**src/rtl/rf_pkg.sv**
```systemverilog
// Shared types and defaults for the multiport register file and its dump engine.
package rf_pkg;

  localparam int RF_XLEN  = 32;
  localparam int RF_DEPTH = 32;

  typedef enum logic [1:0] {
    ST_IDLE = 2'd0,
    ST_LOAD = 2'd1,
    ST_SEND = 2'd2
  } dump_state_t;

endpackage

```
**src/rtl/regfile_dump_ctrl.sv**
```systemverilog
// Serial dump engine: walks register indices 0..DEPTH-1, one word per two cycles at best.
// Each word is snapshotted in LOAD and then held in SEND until the valid/ready handshake.
module regfile_dump_ctrl
  import rf_pkg::*;
#(
  parameter int XLEN  = RF_XLEN,
  parameter int DEPTH = RF_DEPTH,
  parameter int ADDR_W = $clog2(DEPTH)
) (
  input  logic              clk,
  input  logic              reset,
  input  logic              i_start,
  input  logic              i_ready,
  input  logic [XLEN-1:0]   i_rdata,
  output logic [ADDR_W-1:0] o_ridx,
  output logic              o_busy,
  output logic              o_valid,
  output logic [ADDR_W-1:0] o_idx,
  output logic [XLEN-1:0]   o_data,
  output logic              o_last
);

  dump_state_t       r_state;
  logic              r_busy;
  logic              r_valid;
  logic [ADDR_W-1:0] r_idx;
  logic [XLEN-1:0]   r_data;
  logic              w_at_end;

  assign w_at_end = (r_idx == ADDR_W'(DEPTH - 1));

  always_ff @(posedge clk or posedge reset) begin
    if (reset) begin
      r_state <= ST_IDLE;
      r_busy  <= 1'b0;
      r_valid <= 1'b0;
      r_idx   <= '0;
      r_data  <= '0;
    end else begin
      case (r_state)
        ST_IDLE: begin
          if (i_start) begin
            r_idx   <= '0;
            r_busy  <= 1'b1;
            r_state <= ST_LOAD;
          end
        end
        ST_LOAD: begin
          r_data  <= i_rdata;
          r_valid <= 1'b1;
          r_state <= ST_SEND;
        end
        ST_SEND: begin
          if (i_ready) begin
            r_valid <= 1'b0;
            if (w_at_end) begin
              r_busy  <= 1'b0;
              r_state <= ST_IDLE;
            end else begin
              r_idx   <= r_idx + 1'b1;
              r_state <= ST_LOAD;
            end
          end
        end
        default: r_state <= ST_IDLE;
      endcase
    end
  end

  assign o_ridx  = r_idx;
  assign o_busy  = r_busy;
  assign o_valid = r_valid;
  assign o_idx   = r_idx;
  assign o_data  = r_data;
  assign o_last  = r_valid && w_at_end;

endmodule

```
**src/rtl/regfile_multiport.sv**
```systemverilog
// Integer register file: NUM_RD registered read ports (write-first bypass), one write port, x0 = 0.
// Read latency 1; the dump stream stalls only on its own ready, never the read/write ports.
module regfile_multiport
  import rf_pkg::*;
#(
  parameter int          XLEN    = RF_XLEN,
  parameter int          DEPTH   = RF_DEPTH,
  parameter int          NUM_RD  = 2,
  parameter int          RST_IDX = 29,
  parameter int unsigned RST_VAL = 252,
  parameter int          ADDR_W  = $clog2(DEPTH)
) (
  input  logic                     clk,
  input  logic                     reset,
  input  logic [NUM_RD*ADDR_W-1:0] rd_addr,
  output logic [NUM_RD*XLEN-1:0]   rd_data,
  input  logic                     wr_en,
  input  logic [ADDR_W-1:0]        wr_addr,
  input  logic [XLEN-1:0]          wr_data,
  input  logic                     dump_start,
  output logic                     dump_busy,
  output logic                     dump_valid,
  input  logic                     dump_ready,
  output logic [ADDR_W-1:0]        dump_idx,
  output logic [XLEN-1:0]          dump_data,
  output logic                     dump_last
);

  logic [XLEN-1:0]   r_regs [DEPTH];
  logic [ADDR_W-1:0] w_dump_ridx;
  logic [XLEN-1:0]   w_dump_rdata;

  // x0 is only ever loaded by reset, so it stays zero.
  always_ff @(posedge clk or posedge reset) begin
    if (reset) begin
      for (int i = 0; i < DEPTH; i++)
        r_regs[i] <= ((RST_IDX != 0) && (i == RST_IDX)) ? XLEN'(RST_VAL) : '0;
    end else if (wr_en && (wr_addr != '0)) begin
      r_regs[wr_addr] <= wr_data;
    end
  end

  for (genvar g = 0; g < NUM_RD; g++) begin : g_rd
    logic [ADDR_W-1:0] w_addr;
    logic [XLEN-1:0]   r_q;

    assign w_addr = rd_addr[g*ADDR_W +: ADDR_W];

    always_ff @(posedge clk or posedge reset) begin
      if (reset)
        r_q <= '0;
      else if (w_addr == '0)
        r_q <= '0;
      else if (wr_en && (wr_addr == w_addr))
        r_q <= wr_data;
      else
        r_q <= r_regs[w_addr];
    end

    assign rd_data[g*XLEN +: XLEN] = r_q;
  end

  assign w_dump_rdata = (w_dump_ridx == '0)                   ? '0      :
                        (wr_en && (wr_addr == w_dump_ridx))   ? wr_data :
                                                                r_regs[w_dump_ridx];

  regfile_dump_ctrl #(
    .XLEN   (XLEN),
    .DEPTH  (DEPTH),
    .ADDR_W (ADDR_W)
  ) u_dump (
    .clk     (clk),
    .reset   (reset),
    .i_start (dump_start),
    .i_ready (dump_ready),
    .i_rdata (w_dump_rdata),
    .o_ridx  (w_dump_ridx),
    .o_busy  (dump_busy),
    .o_valid (dump_valid),
    .o_idx   (dump_idx),
    .o_data  (dump_data),
    .o_last  (dump_last)
  );

endmodule

```
**config.mk**
```make
export PLATFORM = asap7
export DESIGN_NAME = regfile_multiport
export DESIGN_NICKNAME = d
export VERILOG_FILES = /design/src/rtl/rf_pkg.sv /design/src/rtl/regfile_dump_ctrl.sv /design/src/rtl/regfile_multiport.sv
export SDC_FILE = /design/constraint.sdc
export NUM_CORES = 2
export LEC_CHECK = 0
export ABC_CLOCK_PERIOD_IN_PS = 14770
export BUFFER_PORTS_ARGS = -buffer_cell BUFx2_ASAP7_75t_R
export CAP_MARGIN = 30
export CORE_MARGIN = 2.5
export CORE_UTILIZATION = 36
export CORNER = TC
export CTS_BUF_LIST = BUFx8_ASAP7_75t_R
export DETAILED_ROUTE_END_ITERATION = 16
export PLACE_DENSITY = 0.5
export SLEW_MARGIN = 20
export SYNTH_ARGS = -nofsm -noshare
export SYNTH_HDL_FRONTEND = slang
export SYNTH_HIERARCHICAL = 1
export SYNTH_MINIMUM_KEEP_SIZE = 0
export SYNTH_SLANG_ARGS = --single-unit
```
**constraint.sdc**
```tcl
# times in ps, capacitances in fF
create_clock -name clk -period 14770 [get_ports clk]
set_input_delay 2954 -clock clk [delete_from_list [all_inputs] [get_ports clk]]
set_output_delay 2954 -clock clk [all_outputs]
set_load 0.5 [all_outputs]
```
==> out/results.txt <==
WS Path Type = input port to register
Remaining Overflow, GRT = 0
Post-DP HPWL = 30.07 mm
leak pwr = 912.4 nW
num ports = 156
Finished Core Util = 38.55%
GRT Util Overall = 15.47%
Worst EP required = 14,890 ps
sequential cell area fraction in the yosys report = 36.12%
Num CTS Buffers = 154
placed cells = 10,210
DR DRC count = 0
Crit. End Element = register
Top FF cell, synth = DFFASRHQNx1
Syn Inst Count = 9,083
full die area = 3788 sq um
fraction of layout cells with a size suffix above 1 = 36.86%
critical path fanouts, max = 61
Post-synth ARST share = 100.0%
internal power = 0.2375 mW
max-slew violations = 0
overall power = 0.3830 mW
Pwr Density = 313.2 nW/um^2
Placed Area = 1179 sq um
design area = 1223 sq um
CTS tree = done
HP Class = register to register
status = complete, no violations
top cell type's share of synthesized area = 36.12%
routed length per instance = 4.893 um
core area = 3172 sq um
Reg power frac = 33.0%
Worst-path clk slew = 14 ps
# rows = 208
P&R area growth vs syn = 6.217%
clock sink count = 1,097
most frequent cell after synthesis = NAND2x1
relative slew slack = 4.779%
Sw Share = 37.74%
fmax = 285.5 MHz
most frequent cells after synthesis = 1,834 x NAND2x1, 1,318 x OA21x2, 1,286 x OA211x2
TNS Setup = 0 ps
Skew-Pair Late Insertion Delay = 130 ps
Switch Pwr = 0.1445 mW
vias in the first global route = 81,280
VDD IR-drop max = 0.1352 mV
Layout fillers = 16,020
Setup-failing EPs final = 0
maximum clock path buffer count = 4
synth top area cells = DFFASRHQNx1 36%, NAND2x1 14%, OA211x2 13%, OA21x2 12%, BUFx2 5.4%
Setup Skew = 8.191 ps
Least-Margin Pin Slew = 304.7 ps
Clock Power Share = 21.6%
Tcrit/Tclk final = 23.71%
vias post-DR = 104,300
Die Span Y = 61.55 um
Post-CTS Setup Inserts = 0
post-detailed-route via-to-cell ratio = 9.946
Worst Path Arrival = 3623 ps
unrepaired setup endpoints after global routing = no
largest net degree at the start of global routing = 120
fin cells = 10,480
DRT iter0 DRCs = 3,277
H-Tree Depth = 4
Die X = 61.55 um
max cap viols = 0
drt pass-1 iters = 4
hold_buf cts = 0
n_diodes = 0
storage element area = 415.9 sq um
logic gate share of total power = 45.4%
cts repair resizes = 0
first-pass GRT wire length = 66.70 mm
DRT antenna net count = 0
Final min period = 3503 ps
IO buf count = 155
area of the multi-input gates = 632.3 sq um
post-synth cell types = 39
final wirelength = 51.30 mm
Fin. Hold Viols = 0
Final GP Congestion = 0.6154
Post-Syn Area per Cell = 0.1267 sq um
Yosys reg bits = 1,097
CTS root buf = BUFx8
Netlist Area Pre-Place = 1151 sq um
starting density of the core = 36.29%
Startpoint Class = input port
Final nets = 9,803
Yosys top cell by area = DFFASRHQNx1
synth warn = 33
[registers in the layout (all words and copies together) (netlist names)]
name            cells
g_rd.r_q           64
r_regs            992
u_dump/o_busy       1
u_dump/o_data      32
u_dump/o_idx        5
u_dump/o_valid      1
u_dump/r_state      2
[critical path, cell delays in order]
cell and delay, ps:
BUFx8 28, BUFx3 59, BUFx10 63, BUFx24 52, BUFx3 76, OA211x2 72
OA21x2 26, OR4x1 36, AND3x1 19, OR3x1 28, OA211x2 35
[through the flow]
| stage | worst slack (ps) | hold WS (ps) |
|---|---|---|
| 2_1_floorplan | 7810 | 59.79 |
| 3_3_place_gp | 11180 | 66.00 |
| 3_5_place_dp | 11169 | 66.39 |
| 4_1_cts | 11316 | 66.02 |
| 5_1_grt | 11317 | 69.20 |
| 6_report | 11267 | 66.54 |
[final cells by class]
class / count / area share, %
Multi-Input combinational cell: 6358 / 51.71
Tie cell: 1097 / 3.924
Timing Repair Buffer: 388 / 3.356
Inverter: 655 / 2.400
Tap cell: 626 / 1.493
Clock inverter: 65 / 0.2909
Sequential cell: 1097 / 34.01
Clock buffer: 197 / 2.819
[power groups by stage]
stage	clock, mW	sequential [mW]	combinational, mW
floorplan	0	0.130	0.145
global placement	0	0.128	0.168
detailed placement	0	0.128	0.169
CTS	0.0827	0.126	0.169
global route	0.0860	0.127	0.178
finish	0.0827	0.126	0.174
[layer usage]
metal	share of wire [%]	routed length, um	track usage (%)
M2	33	17070	33.45
M6	0.031	16	0
M3	47	24220	31.15
M7	0	0	0
M4	16	8401	8.006
M5	3.1	1597	2.942
[path summary, 6_finish.rpt]
kind | from | end | slack (ps) | depth (start not counted)
max in group asynchronous | reset | r_regs[45] | 11454 | 7
worst min register to register | u_dump/o_idx[3] | u_dump/o_idx[3] | 67 | 1
worst min-delay path | u_dump/o_idx[3] | u_dump/o_idx[3] | 67 | 1
min in group asynchronous | reset | r_regs[154] | 2854 | 2
worst max-delay path | rd_addr[5] | g_rd[1].r_q[25] | 11267 | 11
worst max register to register | u_dump/o_idx[2] | u_dump/o_data[0] | 13956 | 11
[layout by cell type (no fill, tap or decap), types with 8 or more instances in the layout]
cell type	n
OR4x1	177
AO21x1	691
INVx3	18
BUFx6f	50
OA33x2	29
TIEHIx1	1097
OR3x1	194
AO22x1	35
BUFx24	12
OA31x2	12
OA211x2	1286
OR2x2	79
AND4x1	15
OR5x1	26
AND2x2	252
AO221x1	39
BUFx2	149
BUFx8	201
DFFASRHQNx1	1097
OAI22x1	18
NAND2x1	1834
BUFx3	161
AOI211x1	28
OA21x2	1318
AOI22x1	26
AO32x1	22
AND3x1	175
OAI21x1	34
INVx4	9
NOR2x1	41
BUFx10	8
INVx1	667
XNOR2x2	8
INVx2	24
[kinds of logic (layout without fill, tap and decap cells)]
kind of cell	Yosys count	in the layout	share of synthesized area (%)
flip-flops	1097	1097	36.12
AO/OA/AOI/OAI	3551	3551	33.20
XOR/XNOR	13	13	0.1811
AND/OR/NAND/NOR	2794	2794	21.55
buffers and inverters	1626	1305	8.946
other	2	1097	0.007599
Power figures use the tool's default switching activity.
